--- src/rtl/alu_arbiter_if.sv ---
// ----------------------------------------------------------------------------
// alu_arbiter_if
//   Bundles every signal between the ALU arbiter and its surroundings: the
//   two requester ports (request + response slot), the shared ALU, and the
//   architectural flags.
//
//   Port 0 (main execute path)
//     req0_valid/ready, req0_ops[2:0], req0_src1[15:0], req0_src0[15:0],
//     req0_shamt[3:0], req0_flag_en; rsp0_valid/ready, rsp0_dst[15:0]
//   Port 1 (auxiliary unit)
//     same as port 0 without flag_en
//   ALU side
//     alu_ops/src1/src0/shamt out of the arbiter; alu_dst/ov/zr/n back in
//   Flags
//     flag_ov/zr/n driven by the arbiter
//
//   Modports: slave = the arbiter, master = the environment (requesters,
//   response consumers and the ALU itself).
// ----------------------------------------------------------------------------
interface alu_arbiter_if;

    // Port 0
    logic        req0_valid;
    logic        req0_ready;
    logic [2:0]  req0_ops;
    logic [15:0] req0_src1;
    logic [15:0] req0_src0;
    logic [3:0]  req0_shamt;
    logic        req0_flag_en;
    logic        rsp0_valid;
    logic        rsp0_ready;
    logic [15:0] rsp0_dst;

    // Port 1
    logic        req1_valid;
    logic        req1_ready;
    logic [2:0]  req1_ops;
    logic [15:0] req1_src1;
    logic [15:0] req1_src0;
    logic [3:0]  req1_shamt;
    logic        rsp1_valid;
    logic        rsp1_ready;
    logic [15:0] rsp1_dst;

    // Shared ALU
    logic [2:0]  alu_ops;
    logic [15:0] alu_src1;
    logic [15:0] alu_src0;
    logic [3:0]  alu_shamt;
    logic [15:0] alu_dst;
    logic        alu_ov;
    logic        alu_zr;
    logic        alu_n;

    // Architectural flags
    logic        flag_ov;
    logic        flag_zr;
    logic        flag_n;

    modport slave (
        input  req0_valid, req0_ops, req0_src1, req0_src0, req0_shamt, req0_flag_en,
        output req0_ready,
        output rsp0_valid, rsp0_dst,
        input  rsp0_ready,
        input  req1_valid, req1_ops, req1_src1, req1_src0, req1_shamt,
        output req1_ready,
        output rsp1_valid, rsp1_dst,
        input  rsp1_ready,
        output alu_ops, alu_src1, alu_src0, alu_shamt,
        input  alu_dst, alu_ov, alu_zr, alu_n,
        output flag_ov, flag_zr, flag_n
    );

    modport master (
        output req0_valid, req0_ops, req0_src1, req0_src0, req0_shamt, req0_flag_en,
        input  req0_ready,
        input  rsp0_valid, rsp0_dst,
        output rsp0_ready,
        output req1_valid, req1_ops, req1_src1, req1_src0, req1_shamt,
        input  req1_ready,
        input  rsp1_valid, rsp1_dst,
        output rsp1_ready,
        input  alu_ops, alu_src1, alu_src0, alu_shamt,
        output alu_dst, alu_ov, alu_zr, alu_n,
        input  flag_ov, flag_zr, flag_n
    );

endinterface

--- src/rtl/alu_arbiter.sv ---
// ----------------------------------------------------------------------------
// alu_arbiter
//   Shares one 16-bit combinational ALU between two requesters. One op is
//   granted per cycle, the granted port's operands are driven to the ALU in
//   the same cycle, and the ALU result is registered into that port's
//   single-entry response slot. Also owns the architectural flag register
//   (ov/zr/n), which only port-0 ops with flag_en may update.
//
// Parameters
//   PRIO_MODE  0 = round-robin between ports, 1 = fixed priority (port 0 wins)
//
// Ports
//   clk   clock, all state updates on the rising edge
//   rst   synchronous, active-high reset
//   bus   alu_arbiter_if.slave: request/response ports, ALU, flags
// ----------------------------------------------------------------------------
module alu_arbiter #(
    parameter int unsigned PRIO_MODE = 0
) (
    input  logic          clk,
    input  logic          rst,
    alu_arbiter_if.slave  bus
);

    localparam bit FixedPrio = (PRIO_MODE != 0);

    typedef enum logic [2:0] {
        OpAdd = 3'b000,
        OpSub = 3'b001,
        OpAnd = 3'b010,
        OpNor = 3'b011,
        OpSll = 3'b100,
        OpSrl = 3'b101,
        OpLhb = 3'b110,
        OpSra = 3'b111
    } alu_op_e;

    // ------------------------------------------------------------------------
    // State
    // ------------------------------------------------------------------------
    logic        last_grant_q, last_grant_d;  // 1 = port 1 was granted last
    logic        rsp0_valid_q, rsp0_valid_d;
    logic [15:0] rsp0_dst_q,   rsp0_dst_d;
    logic        rsp1_valid_q, rsp1_valid_d;
    logic [15:0] rsp1_dst_q,   rsp1_dst_d;
    logic        flag_ov_q,    flag_ov_d;
    logic        flag_zr_q,    flag_zr_d;
    logic        flag_n_q,     flag_n_d;

    // ------------------------------------------------------------------------
    // Eligibility and grant
    // ------------------------------------------------------------------------
    logic elig0;
    logic elig1;
    logic grant0;
    logic grant1;

    // A port may issue only if its slot is free or is being drained this
    // cycle, so each port has at most one result outstanding.
    assign elig0 = bus.req0_valid & (~rsp0_valid_q | bus.rsp0_ready);
    assign elig1 = bus.req1_valid & (~rsp1_valid_q | bus.rsp1_ready);

    always_comb begin
        grant0 = 1'b0;
        grant1 = 1'b0;
        // Nothing is accepted while reset is asserted.
        if (!rst) begin
            if (elig0 && elig1) begin
                // Round-robin: the port that was not granted last wins the tie.
                if (FixedPrio || last_grant_q) begin
                    grant0 = 1'b1;
                end else begin
                    grant1 = 1'b1;
                end
            end else begin
                grant0 = elig0;
                grant1 = elig1;
            end
        end
    end

    assign bus.req0_ready = grant0;
    assign bus.req1_ready = grant1;

    // ------------------------------------------------------------------------
    // ALU operand mux; idle ALU inputs are forced to zero
    // ------------------------------------------------------------------------
    always_comb begin
        bus.alu_ops   = 3'b000;
        bus.alu_src1  = 16'h0000;
        bus.alu_src0  = 16'h0000;
        bus.alu_shamt = 4'h0;
        if (grant0) begin
            bus.alu_ops   = bus.req0_ops;
            bus.alu_src1  = bus.req0_src1;
            bus.alu_src0  = bus.req0_src0;
            bus.alu_shamt = bus.req0_shamt;
        end else if (grant1) begin
            bus.alu_ops   = bus.req1_ops;
            bus.alu_src1  = bus.req1_src1;
            bus.alu_src0  = bus.req1_src0;
            bus.alu_shamt = bus.req1_shamt;
        end
    end

    // ------------------------------------------------------------------------
    // Next-state: grant history and response slots
    // ------------------------------------------------------------------------
    always_comb begin
        last_grant_d = last_grant_q;
        if (grant0) begin
            last_grant_d = 1'b0;
        end else if (grant1) begin
            last_grant_d = 1'b1;
        end
    end

    // A grant always (re)loads the slot, which covers the drain-and-reload
    // case and keeps one op per cycle per port sustainable.
    always_comb begin
        rsp0_valid_d = rsp0_valid_q;
        rsp0_dst_d   = rsp0_dst_q;
        if (grant0) begin
            rsp0_valid_d = 1'b1;
            rsp0_dst_d   = bus.alu_dst;
        end else if (rsp0_valid_q && bus.rsp0_ready) begin
            rsp0_valid_d = 1'b0;
        end
    end

    always_comb begin
        rsp1_valid_d = rsp1_valid_q;
        rsp1_dst_d   = rsp1_dst_q;
        if (grant1) begin
            rsp1_valid_d = 1'b1;
            rsp1_dst_d   = bus.alu_dst;
        end else if (rsp1_valid_q && bus.rsp1_ready) begin
            rsp1_valid_d = 1'b0;
        end
    end

    // ------------------------------------------------------------------------
    // Next-state: architectural flags (port 0 only)
    // ------------------------------------------------------------------------
    always_comb begin
        flag_ov_d = flag_ov_q;
        flag_zr_d = flag_zr_q;
        flag_n_d  = flag_n_q;
        if (grant0 && bus.req0_flag_en) begin
            unique case (alu_op_e'(bus.req0_ops))
                OpAdd, OpSub: begin
                    flag_ov_d = bus.alu_ov;
                    flag_zr_d = bus.alu_zr;
                    flag_n_d  = bus.alu_n;
                end
                OpAnd, OpNor, OpSll, OpSrl, OpSra: begin
                    flag_zr_d = bus.alu_zr;
                end
                OpLhb: begin
                    // Load-high-byte never affects the flags.
                end
                default: begin
                end
            endcase
        end
    end

    // ------------------------------------------------------------------------
    // Registers
    // ------------------------------------------------------------------------
    always_ff @(posedge clk) begin
        if (rst) begin
            last_grant_q <= 1'b1;  // port 0 wins the first round-robin tie
            rsp0_valid_q <= 1'b0;
            rsp0_dst_q   <= 16'h0000;
            rsp1_valid_q <= 1'b0;
            rsp1_dst_q   <= 16'h0000;
            flag_ov_q    <= 1'b0;
            flag_zr_q    <= 1'b0;
            flag_n_q     <= 1'b0;
        end else begin
            last_grant_q <= last_grant_d;
            rsp0_valid_q <= rsp0_valid_d;
            rsp0_dst_q   <= rsp0_dst_d;
            rsp1_valid_q <= rsp1_valid_d;
            rsp1_dst_q   <= rsp1_dst_d;
            flag_ov_q    <= flag_ov_d;
            flag_zr_q    <= flag_zr_d;
            flag_n_q     <= flag_n_d;
        end
    end

    assign bus.rsp0_valid = rsp0_valid_q;
    assign bus.rsp0_dst   = rsp0_dst_q;
    assign bus.rsp1_valid = rsp1_valid_q;
    assign bus.rsp1_dst   = rsp1_dst_q;
    assign bus.flag_ov    = flag_ov_q;
    assign bus.flag_zr    = flag_zr_q;
    assign bus.flag_n     = flag_n_q;

endmodule

--- src/flat_wrapper.sv ---
// flat-port wrapper written by rule: the top's interface ports become plain ports
module alu_arbiter_flat 
#(
    parameter int unsigned PRIO_MODE = 0
)
  (clk, rst, bus_req0_valid, bus_req0_ops, bus_req0_src1, bus_req0_src0, bus_req0_shamt, bus_req0_flag_en, bus_req0_ready, bus_rsp0_valid, bus_rsp0_dst, bus_rsp0_ready, bus_req1_valid, bus_req1_ops, bus_req1_src1, bus_req1_src0, bus_req1_shamt, bus_req1_ready, bus_rsp1_valid, bus_rsp1_dst, bus_rsp1_ready, bus_alu_ops, bus_alu_src1, bus_alu_src0, bus_alu_shamt, bus_alu_dst, bus_alu_ov, bus_alu_zr, bus_alu_n, bus_flag_ov, bus_flag_zr, bus_flag_n);
  alu_arbiter_if bus_i ();
  input  logic clk;
  input  logic rst;
  input wire logic [$bits(bus_i.req0_valid)-1:0] bus_req0_valid;
  input wire logic [$bits(bus_i.req0_ops)-1:0] bus_req0_ops;
  input wire logic [$bits(bus_i.req0_src1)-1:0] bus_req0_src1;
  input wire logic [$bits(bus_i.req0_src0)-1:0] bus_req0_src0;
  input wire logic [$bits(bus_i.req0_shamt)-1:0] bus_req0_shamt;
  input wire logic [$bits(bus_i.req0_flag_en)-1:0] bus_req0_flag_en;
  output wire logic [$bits(bus_i.req0_ready)-1:0] bus_req0_ready;
  output wire logic [$bits(bus_i.rsp0_valid)-1:0] bus_rsp0_valid;
  output wire logic [$bits(bus_i.rsp0_dst)-1:0] bus_rsp0_dst;
  input wire logic [$bits(bus_i.rsp0_ready)-1:0] bus_rsp0_ready;
  input wire logic [$bits(bus_i.req1_valid)-1:0] bus_req1_valid;
  input wire logic [$bits(bus_i.req1_ops)-1:0] bus_req1_ops;
  input wire logic [$bits(bus_i.req1_src1)-1:0] bus_req1_src1;
  input wire logic [$bits(bus_i.req1_src0)-1:0] bus_req1_src0;
  input wire logic [$bits(bus_i.req1_shamt)-1:0] bus_req1_shamt;
  output wire logic [$bits(bus_i.req1_ready)-1:0] bus_req1_ready;
  output wire logic [$bits(bus_i.rsp1_valid)-1:0] bus_rsp1_valid;
  output wire logic [$bits(bus_i.rsp1_dst)-1:0] bus_rsp1_dst;
  input wire logic [$bits(bus_i.rsp1_ready)-1:0] bus_rsp1_ready;
  output wire logic [$bits(bus_i.alu_ops)-1:0] bus_alu_ops;
  output wire logic [$bits(bus_i.alu_src1)-1:0] bus_alu_src1;
  output wire logic [$bits(bus_i.alu_src0)-1:0] bus_alu_src0;
  output wire logic [$bits(bus_i.alu_shamt)-1:0] bus_alu_shamt;
  input wire logic [$bits(bus_i.alu_dst)-1:0] bus_alu_dst;
  input wire logic [$bits(bus_i.alu_ov)-1:0] bus_alu_ov;
  input wire logic [$bits(bus_i.alu_zr)-1:0] bus_alu_zr;
  input wire logic [$bits(bus_i.alu_n)-1:0] bus_alu_n;
  output wire logic [$bits(bus_i.flag_ov)-1:0] bus_flag_ov;
  output wire logic [$bits(bus_i.flag_zr)-1:0] bus_flag_zr;
  output wire logic [$bits(bus_i.flag_n)-1:0] bus_flag_n;
  assign bus_i.req0_valid = bus_req0_valid;
  assign bus_i.req0_ops = bus_req0_ops;
  assign bus_i.req0_src1 = bus_req0_src1;
  assign bus_i.req0_src0 = bus_req0_src0;
  assign bus_i.req0_shamt = bus_req0_shamt;
  assign bus_i.req0_flag_en = bus_req0_flag_en;
  assign bus_req0_ready = bus_i.req0_ready;
  assign bus_rsp0_valid = bus_i.rsp0_valid;
  assign bus_rsp0_dst = bus_i.rsp0_dst;
  assign bus_i.rsp0_ready = bus_rsp0_ready;
  assign bus_i.req1_valid = bus_req1_valid;
  assign bus_i.req1_ops = bus_req1_ops;
  assign bus_i.req1_src1 = bus_req1_src1;
  assign bus_i.req1_src0 = bus_req1_src0;
  assign bus_i.req1_shamt = bus_req1_shamt;
  assign bus_req1_ready = bus_i.req1_ready;
  assign bus_rsp1_valid = bus_i.rsp1_valid;
  assign bus_rsp1_dst = bus_i.rsp1_dst;
  assign bus_i.rsp1_ready = bus_rsp1_ready;
  assign bus_alu_ops = bus_i.alu_ops;
  assign bus_alu_src1 = bus_i.alu_src1;
  assign bus_alu_src0 = bus_i.alu_src0;
  assign bus_alu_shamt = bus_i.alu_shamt;
  assign bus_i.alu_dst = bus_alu_dst;
  assign bus_i.alu_ov = bus_alu_ov;
  assign bus_i.alu_zr = bus_alu_zr;
  assign bus_i.alu_n = bus_alu_n;
  assign bus_flag_ov = bus_i.flag_ov;
  assign bus_flag_zr = bus_i.flag_zr;
  assign bus_flag_n = bus_i.flag_n;
  alu_arbiter #(.PRIO_MODE(PRIO_MODE)) u_core (.clk(clk), .rst(rst), .bus(bus_i));
endmodule
--- config.mk ---
export PLATFORM = ihp-sg13g2
export DESIGN_NAME = alu_arbiter_flat
export DESIGN_NICKNAME = d
export VERILOG_FILES = /design/src/rtl/alu_arbiter_if.sv /design/src/rtl/alu_arbiter.sv /design/src/flat_wrapper.sv
export SDC_FILE = /design/constraint.sdc
export NUM_CORES = 1
export LEC_CHECK = 0
export ABC_AREA = 1
export CAP_MARGIN = 20
export CORE_ASPECT_RATIO = 1.25
export CORE_UTILIZATION = 40
export CTS_CLUSTER_DIAMETER = 30
export DETAILED_ROUTE_END_ITERATION = 8
export DONT_BUFFER_PORTS = 1
export PLACE_DENSITY = 0.56
export SKIP_LAST_GASP = 1
export SYNTH_ARGS = -nofsm -noshare
export SYNTH_HDL_FRONTEND = slang
export SYNTH_SLANG_ARGS = --single-unit
--- constraint.sdc ---
create_clock -name clk -period 0.9 [get_ports clk]
set_input_delay 0.045 -clock clk [delete_from_list [all_inputs] [get_ports clk]]
set_output_delay 0.045 -clock clk [all_outputs]
set_load 0.005 [all_outputs]
# Yosys cells after proc, flatten, opt, wreduce, memory -nomap -nowiden
# Index checks and enable logic that the tools add are counted.
# op_classes
eq_ne	6
mux	20
bitwise	6
n_reduce_logical	12
# op_table
cell	count
2-to-1 mux 16 bit	4
2-to-1 mux 1 bit	12
equality test 3 bit (second input constant)	3
2-to-1 mux 4 bit	2
OR reduction 7 bit	1
equality test 3 x 2 -> 1 bit (second input constant)	2
2-to-1 mux 3 bit	2
nonzero test 2 bit	3
logical AND 1 bit	4
AND reduction 2 bit	2
equality test 3 x 1 -> 1 bit (second input constant)	1
logical NOT 3 bit	1
bitwise AND 1 bit	2
NOT 1 bit	2
bitwise OR 1 bit	2
OR reduction 2 bit	1
# totals
ff_bits	38
out_inout_bits	78
elab_cells	52

# Depth between registers and ports, before layout
# Gate-level depths: netlist of the first run.
# logic_depth
depth_word	8
depth_mapped	8
depth_no_buf	7

# Worst setup path after synthesis of the first run
# No wires, ideal clock.
# synth_timing
kind	flip-flop to flip-flop
startpoint	register u_core.rsp1_valid_q, in the netlist u_core.bus.rsp1_valid
endpoint	register u_core.rsp0_dst_q[11], in the netlist u_core.bus.rsp0_dst[11]
setup_ns	0.127
t_arrival_ns	0.767
t_required_ns	0.773
path_slack_ns	0.006
stages_incl_launch_ff	9
n_path_buf	1
cell_sequence	dfrbpq_1 -> inv_1 -> nor2_2 -> nor3_2 -> nor2_2 -> inv_2 -> buf_4 -> nand3_1 -> o21ai_1
# synth_between
elab_chain_cells	6
# synth_rtl
element	line	source
start, declared	alu_arbiter.sv:44	logic rsp1_valid_q, rsp1_valid_d;
start signal, assigned	alu_arbiter.sv:185	rsp1_valid_q <= rsp1_valid_d;
NOT 1 bit	alu_arbiter.sv:61	assign elig1 = bus.req1_valid & (~rsp1_valid_q | bus.rsp1_ready);
bitwise OR 1 bit	alu_arbiter.sv:61	
bitwise AND 1 bit	alu_arbiter.sv:61	
logical AND 1 bit	alu_arbiter.sv:68	if (elig0 && elig1) begin
2-to-1 mux 1 bit	alu_arbiter.sv:68	
2-to-1 mux 1 bit	alu_arbiter.sv:67	if (!rst) begin
net bus_req0_ready	flat_wrapper.sv:16	output wire logic [$bits(bus_i.req0_ready)-1:0] bus_req0_ready;
end signal, assigned	alu_arbiter.sv:184	rsp0_dst_q <= rsp0_dst_d;
end, declared	alu_arbiter.sv:43	logic [15:0] rsp0_dst_q, rsp0_dst_d;
# The timed path passes the listed nets, and every way through them passes these cells.
# A chain may end at the register's enable or synchronous reset.

# Worst setup path after layout of the first run
# layout_timing
startpoint	register u_core.rsp1_valid_q, in the netlist u_core.bus.rsp1_valid
endpoint	output port bus_alu_src1[2]
# layout_between
elab_chain_cells	8
elab_cells_between_ends	10
# layout_rtl
element	line	source
NOT 1 bit *	alu_arbiter.sv:61	
bitwise OR 1 bit *	alu_arbiter.sv:61	
bitwise AND 1 bit *	alu_arbiter.sv:61	
logical AND 1 bit	alu_arbiter.sv:68	
2-to-1 mux 1 bit	alu_arbiter.sv:68	
2-to-1 mux 1 bit	alu_arbiter.sv:67	
2-to-1 mux 16 bit	alu_arbiter.sv:98	end else if (grant1) begin
2-to-1 mux 16 bit *	alu_arbiter.sv:93	if (grant0) begin
end, declared	flat_wrapper.sv:30	output wire logic [$bits(bus_i.alu_src1)-1:0] bus_alu_src1;
# Every way passes the cells marked *; elsewhere a longest branch is shown, timed or not.

==> metrics.cfg, run 1 <==
[run_status]
status=complete, but fails checks
violations=setup timing

[logic_synthesis]
synthMuxAreaShare_pct=0
yosys-top-cells-area=dfrbpq_1, o21ai_1, inv_1
yosysWarningCount=1
synth_xor_area_share_pct=0
syn-cell-area_um2=4070
syn-mean-instance-area_um2=13.2
synth_cell_types=21
synth_seq_cells=38
synth_top_area_share_pct=45.8
synth_compound_area_share_pct=20.0
synth_comb_area_leader=compound AO/OA/AOI/OAI gates
ys_seq_area_share_pct=45.8
synthCells=308
yosysTopAreaCell=dfrbpq_1
yosys.area_share.simple_pct=16.9

[timing]
setup_viol_count_final=77
timing.final.ws_setup_ps=-285
fin_skew_ps=1.93
drv_fanout=0
relSlewSlack_pct=93.6
fin_crit_sh_pct=132
hold_viol_final=0
hold_slack_ps=10.9
fmax_mhz=844
period_needed_ps=1180
slew_violations=0
tightest_slew_ps=161
rsz0062_at_grt=yes

[die]
die_area_um2=18500
die_w_um=125
initial_utilization_pct=41.3
io_pins=182
fp.dieH_um=148
taps=0
core_area_um2=9840
fp-row-count=29

[clock_network]
cts_sinks=38
cts.path.max_buffers=2
root_buffer=buf_4
insertion_delay_ps=220
clk_pin_slew_worst_paths_ps=40
cts_buffers=9
htreeDepth=3
cts_tree=built

[place]
gp_congestion=0.512
place_area_um2=4470
portBuffers=0
dp_slack_ps=-91.5
dp_hpwl_mm=8.57

[power_and_ir_drop]
power_density_nw_per_um2=679
cellLeakagePower_nw=295
peakVddDrop_mv=11.2

[global_route]
antenna_found_initial=0
grt_use_total_pct=7.66
grt_pass1_wl_mm=15.2
grt_max_degree=9
grt_pass1_vias=2107
overflow=0

[finish]
syn2layout_area_growth_pct=44.8
fin_util_pct=59.8
final_cell_mix=inv_1, o21ai_1, nand2_2, dfrbpq_1, tiehi
nets=521
layout-drive-gt1-share_pct=23.3
antenna_cells=0
fillers=529
layout_commonest_cell=inv_1
stdcell_area_um2=5890

[worst_hold_path]
hold_path_class=in -> reg

[drt]
via_per_inst=5.39
first_iter_violations=114
drt-pass1-iter-count=4
wl_metal3_mm=5.12
wl_per_cell_um=26.2
drcViolationCount=0
wl_metal4_um=327
vias=2248
drt-total-wl_mm=10.9
ant_nets=0
wl_metal2_mm=5.50

[worst_setup_path]
criticalPathCategory=reg -> out
worstSetupStartpointType=register
cp-end-kind=output port
critPathMaxFanout=8
cp.required_ps=850
arrival_ps=1140

[flow_run]
max-cap-violations=0

worst paths after layout:
| path | from | end | slack (ps) | cells past startpoint |
|---|---|---|---|---|
| max | u_core.bus.rsp1_valid$_SDFFE_PP0P_ | bus_alu_src1[2] | -280 | 9 |
| min reg2reg | u_core.bus.rsp1_dst[7]$_SDFFE_PP0P_ | u_core.bus.rsp1_dst[7]$_SDFFE_PP0P_ | 300 | 2 |
| min | bus_req0_flag_en | u_core.bus.flag_n$_SDFFE_PP0P_ | 10 | 3 |
| max reg2reg | u_core.bus.rsp1_valid$_SDFFE_PP0P_ | u_core.bus.rsp0_dst[9]$_SDFFE_PP0P_ | -220 | 11 |
power breakdown:
part           total (mW)  switching (mW)  internal (mW)
clock network       0.744           0.371          0.373
registers            2.51          0.0652           2.44
logic               0.744           0.332          0.412
total                4.00           0.768           3.23
kinds of logic (layout without fill, tap and decap cells):
| kind of cell | Yosys count | count (layout) |
|---|---|---|
| AOI/OAI and AO/OA | 89 | 89 |
| other | 1 | 38 |
| DFF | 38 | 38 |
| buffers and inverters | 97 | 169 |
| and+or+nand+nor | 83 | 83 |
synthesized netlist by cell type:
cell and instances:
a21oi_2 1, buf_1 3, buf_2 1, inv_1 78
nand3_1 20, nand2b_1 3, tiehi 1, inv_2 1
nand2_1 45, nor3_2 1, nor2_2 3, o21ai_1 72
dfrbpq_1 38, nor2_1 4, nor2b_1 3, a21oi_1 16
nand3b_1 1, buf_8 4, inv_4 1, buf_4 9
nand4_1 3
critical path, stage by stage (launching register included):
cell	delay [ps]
dfrbpq_1	180
inv_2	30
nor2_2	40
nor3_2	130
a21oi_2	70
nor2_2	140
buf_8	130
buf_16	80
nand2_2	50
o21ai_1	80
registers in the layout, summed over array words and instances (netlist names):
signal                 cells
u_core.bus.rsp1_valid      1
u_core.bus.flag_zr         1
u_core.bus.flag_ov         1
u_core.bus.rsp0_dst       16
u_core.last_grant_q        1
u_core.bus.flag_n          1
u_core.bus.rsp0_valid      1
u_core.bus.rsp1_dst       16
routing by layer:
metal,part of all wire [%],vias to the layer above,track usage (%)
Metal5,0,-,0
Metal1,-,1166,-
Metal4,3.0,0,0.0518
Metal3,47,46,12.4
Metal2,50,1036,19.0
metrics by stage:
| step | TNS, ps | instances | power [mW] |
|---|---|---|---|
| after detailed placement | -3460 | 367 | 2.95 |
| after CTS | -14110 | 407 | 3.89 |
| after floorplan | 0 | 345 | 2.82 |
| after global routing | -22360 | 417 | 4.17 |
| after global placement | -1810 | 367 | 2.94 |
| final | -14750 | 417 | 4.00 |
final cells by class:
cell class	count	area (um2)	area share (%)
Clock buffer	9	131	2.22
Clock inverter	2	10.9	0.185
Inverter	80	454	7.71
Multi-Input combinational cell	172	1650	28.1
Sequential cell	38	1860	31.6
Tie cell	38	276	4.69
Timing Repair Buffer	78	1500	25.5
timing repair:
| action | CTS | global route |
|---|---|---|
| pin swaps | 7 | 8 |
| hold buffers | 19 | 1 |
| endpoints found under the setup margin | 77 | 78 |
| gates resized for setup | 54 | 58 |
| setup buffers | 16 | 11 |
| hold endpoints to repair | 35 | 1 |
Power figures use the tool's default switching activity.
==> inputs of run 2 (changes only) <==
--- a/config.mk
+++ b/config.mk
@@ -7,7 +7,6 @@
 export LEC_CHECK = 0
 export ABC_AREA = 1
 export CAP_MARGIN = 20
-export CORE_ASPECT_RATIO = 1.25
 export CORE_UTILIZATION = 40
 export CTS_CLUSTER_DIAMETER = 30
 export DETAILED_ROUTE_END_ITERATION = 8
==> metrics.cfg, run 2 (synthesis results as in run 1) <==
[drt]
drt-total-wl_mm=11.8
wl_metal3_mm=5.25
drt-pass1-iter-count=4
via_per_inst=5.36
wl_metal4_um=324
first_iter_violations=150
vias=2314
wl_per_cell_um=27.3
wl_metal2_mm=6.20
drcViolationCount=0
ant_nets=0

[die]
die_area_um2=18400
fp.dieH_um=136
io_pins=182
fp-row-count=26
taps=0
die_w_um=136
core_area_um2=9860
initial_utilization_pct=41.2

[place]
place_inst=373
dp_slack_ps=-131
portBuffers=0
dp_hpwl_mm=8.62
gp_congestion=0.509

[timing]
relSlewSlack_pct=93.1
slew_violations=0
drv_fanout=0
setup_viol_count_final=78
rsz0062_at_grt=yes
period_needed_ps=1250
hold_viol_final=0
tightest_slew_ps=174
fin_crit_sh_pct=139
fin_skew_ps=4.38
fmax_mhz=801
timing.final.ws_setup_ps=-348

[power_and_ir_drop]
switchingPower_uw=808
p_int_mw=3.31
pwr-share-comb_pct=20.7
power_frac_seq_pct=60.9
cellLeakagePower_nw=290
power_density_nw_per_um2=660
clkPwrFrac_pct=18.4
peakVddDrop_mv=11.7
sw_frac_of_total_pct=19.6

[global_route]
grt_pass1_vias=2225
grt_max_degree=9
overflow=0
antenna_found_initial=0
grt_use_total_pct=7.95
grt_pass1_wl_mm=16.0

[clock_network]
insertion_delay_ps=220
htreeDepth=3
cts_tree=built
clk_pin_slew_worst_paths_ps=40
cts_sinks=38
cts_buffers=9
cts.path.max_buffers=2
root_buffer=buf_4

[finish]
final_cell_mix=inv_1, o21ai_1, tiehi
nets=536
stdcell_count=432
fin_util_pct=63.2
syn2layout_area_growth_pct=53.3
antenna_cells=0
layout_commonest_cell=inv_1
layout-drive-gt1-share_pct=23.4

[worst_setup_path]
cp-end-kind=output port
r2r_setup_slack_ps=-280
timing.rr.start=u_core.bus.rsp1_valid$_SDFFE_PP0P_
criticalPathCategory=reg -> out
cp-startpoint=u_core.bus.rsp1_valid$_SDFFE_PP0P_
worstSetupStartpointType=register
worst-r2r-cell-count=13
reg2reg_to=u_core.bus.rsp0_dst[11]$_SDFFE_PP0P_
critPathMaxFanout=5
arrival_ps=1200
cp.required_ps=850

[worst_hold_path]
hold_start=bus_req0_flag_en
hold_depth=3
whs_endpoint=u_core.bus.flag_zr$_SDFFE_PP0P_
hold_path_class=in -> reg

[run_status]
status=complete, but fails checks
violations=setup timing

[flow_run]
max-cap-violations=0

-- run 2: cell types whose count changed in the layout (fill, tap and decap cells not counted), moves of 2 or more --
| cell | previous run | this run |
|---|---|---|
| buf_8 | 19 | 17 |
| buf_2 | 6 | 8 |
| buf_1 | 20 | 30 |
| nand2_2 | 38 | 35 |
| buf_4 | 11 | 9 |
| nand2_1 | 7 | 10 |
| buf_16 | 11 | 19 |
-- run 2: power by group through the flow --
stage / Combinational [mW] / Sequential [mW] / Clock (mW)
global placement: 0.455 / 2.54 / 0
global route: 0.919 / 2.52 / 0.866
detailed placement: 0.460 / 2.54 / 0
floorplan: 0.313 / 2.50 / 0
CTS: 0.746 / 2.51 / 0.794
finish: 0.852 / 2.51 / 0.758
-- run 2: cell type report --
class                      instances  area [um2]
timing repair buffer              93        1860
tie                               38         276
multi-input combinational        172        1640
sequential                        38        1860
clock inverter                     2        10.9
clock buffer                       9         131
fill                             476        3630
inverter                          80         450
-- run 2: how the worst max path moves through the flow --
stage | end | slack (ps)
global route | bus_alu_shamt[3] | -450
detailed placement | u_core.bus.rsp1_dst[10]$_SDFFE_PP0P_ | -130
finish | bus_alu_shamt[3] | -350
CTS | bus_alu_src1[3] | -340
global placement | u_core.bus.rsp1_dst[10]$_SDFFE_PP0P_ | -100
floorplan | u_core.bus.rsp0_dst[11]$_SDFFE_PP0P_ | 6
-- run 2: per-layer routing --
metal	part of all wire, %	global-route usage [%]
Metal5	0	0
Metal4	2.7	0
Metal3	45	12.0
Metal2	53	20.9
-- run 2: critical path, cell delays in order (launching register included) --
cell	delay, ps
dfrbpq_2	190
inv_2	30
nor2_2	70
nor3_2	40
buf_1	80
nor2_2	100
inv_4	70
buf_16	90
buf_16	70
buf_1	90
o21ai_1	160
-- run 2: through the flow --
step	cell area, um2	hold slack (ps)	setup TNS, ps	power [mW]
4_1_cts	5910	1.26	-18290	4.05
6_report	6230	12.9	-19520	4.12
2_1_floorplan	4330	101	0	2.82
3_5_place_dp	4640	107	-6410	3.00
3_3_place_gp	4640	105	-4360	2.99
5_1_grt	6230	3.13	-26240	4.30
-- run 2: what timing repair did --
action,in CTS,in global routing
endpoints found under the hold margin,35,1
pin swaps,11,12
setup buffers,41,14
setup endpoints to repair,76,78
hold buffers,18,1
resized for setup,81,25
==> inputs of run 3 (changes only) <==
--- a/config.mk
+++ b/config.mk
@@ -7,11 +7,11 @@
 export LEC_CHECK = 0
 export ABC_AREA = 1
 export CAP_MARGIN = 20
-export CORE_UTILIZATION = 40
+export CORE_UTILIZATION = 56
 export CTS_CLUSTER_DIAMETER = 30
 export DETAILED_ROUTE_END_ITERATION = 8
 export DONT_BUFFER_PORTS = 1
-export PLACE_DENSITY = 0.56
+export PLACE_DENSITY = 0.75
 export SKIP_LAST_GASP = 1
 export SYNTH_ARGS = -nofsm -noshare
 export SYNTH_HDL_FRONTEND = slang
==> metrics.cfg, run 3 (synthesis results as in run 1) <==
[drt]
drt-total-wl_mm=10.7
first_iter_violations=147
wl_per_cell_um=25.8
vias=2156
drcViolationCount=0
ant_nets=0
via_per_inst=5.21
drt-pass1-iter-count=4

[clock_network]
cts_tree=built
cts.path.max_buffers=2
cts_buffers=9
clk_pin_slew_worst_paths_ps=40
insertion_delay_ps=220
htreeDepth=3
root_buffer=buf_4
cts_sinks=38

[worst_setup_path]
criticalPathCategory=reg -> out
cp-end-kind=output port
worstSetupStartpointType=register
critPathMaxFanout=8
arrival_ps=1120
cp.required_ps=850

[global_route]
grt_pass1_vias=2127
grt_use_total_pct=9.73
grt_pass1_wl_mm=15.4
grt_max_degree=9
antenna_found_initial=0
overflow=0

[finish]
syn2layout_area_growth_pct=33.7
regArea_um2=1860
antenna_cells=0
final_cell_mix=inv_1, o21ai_1, tiehi
layout-drive-gt1-share_pct=14.7
stdcell_area_um2=5440
multi_input_area_um2=1540
nets=518
layout_commonest_cell=inv_1
fillers=307
fin_util_pct=77.4

[worst_hold_path]
hold_path_class=in -> reg

[die]
io_pins=182
die_w_um=120
die_area_um2=14500
fp.dieH_um=120
core_area_um2=7030
fp-row-count=22
initial_utilization_pct=57.9
taps=0

[timing]
period_needed_ps=1170
drv_fanout=0
tightest_slew_ps=173
hold_viol_final=0
fmax_mhz=856
setup_viol_count_final=72
slew_violations=0
fin_crit_sh_pct=130
setup_tns_ps=-11390
rsz0062_at_grt=yes
timing.final.ws_setup_ps=-269
relSlewSlack_pct=93.1
fin_skew_ps=3.80

[flow_run]
max-cap-violations=0

[power_and_ir_drop]
peakVddDrop_mv=9.33
power_density_nw_per_um2=713
cellLeakagePower_nw=141

[place]
dp_slack_ps=-58.0
gp_congestion=0.512
dp_hpwl_mm=8.40
place_area_um2=4640
portBuffers=0

[run_status]
violations=setup timing
status=complete, but fails checks

==> run 3: changes by cell type in the layout (fill, tap and decap cells not counted), moves of 2 or more <==
cell	delta
nand2_1	+25
nand2_2	-25
buf_16	-15
buf_1	-5
a21oi_1	+2
a21oi_2	-2
buf_4	+2
==> run 3: cell type report <==
class / count / share of cell area (%)
flip-flops and latches: 38 / 34.3
multi-input cells: 172 / 28.3
repair buffers: 75 / 21.5
inverters: 80 / 8.24
tie cells: 38 / 5.07
clock buffers: 9 / 2.40
clock inverters: 2 / 0.200
==> run 3: power breakdown <==
part	total, mW	switching [mW]	internal (mW)
clock	0.747	0.375	0.373
sequential	2.51	0.0668	2.44
combinational	0.621	0.305	0.316
==> run 3: timing repair <==
item                                    in CTS  in global routing
resized for setup                           14                 35
hold endpoints to repair                    35                  0
hold buffers                                18                  0
setup buffers                               17                  7
endpoints found under the setup margin      71                 78
pin swaps                                    3                  5
==> run 3: worst paths after layout <==
check | start | endpoint | slack [ps] | cells past startpoint
worst max-delay path | u_core.bus.rsp1_valid$_SDFFE_PP0P_ | bus_alu_src0[0] | -270 | 9
worst min-delay path | bus_req0_flag_en | u_core.bus.flag_zr$_SDFFE_PP0P_ | 20 | 3
worst max register to register | u_core.bus.rsp0_valid$_SDFFE_PP0P_ | u_core.bus.flag_ov$_SDFFE_PP0P_ | -150 | 10
worst min register to register | u_core.bus.rsp1_dst[15]$_SDFFE_PP0P_ | u_core.bus.rsp1_dst[15]$_SDFFE_PP0P_ | 300 | 2
==> run 3: routing by layer <==
metal	track usage (%)	routed length [um]
Metal2	26.1	5890
Metal3	14.3	4570
Metal4	0	196
Metal5	0	3
==> run 3: critical path, cell delays in order (launching register included) <==
cell and delay, ps:
dfrbpq_2 190, inv_2 30, nor2_2 40, nor3_2 120, a21oi_2 70, nor2_2 120
buf_4 150, buf_8 80, nand2_1 40, o21ai_1 60
==> run 3: through the flow <==
step	power [mW]	std cells	hold slack, ps
finish	3.88	414	19.3
global route	4.04	414	7.03
CTS	3.85	414	4.25
detailed placement	3.00	372	110
global placement	2.99	372	105
floorplan	2.82	345	101
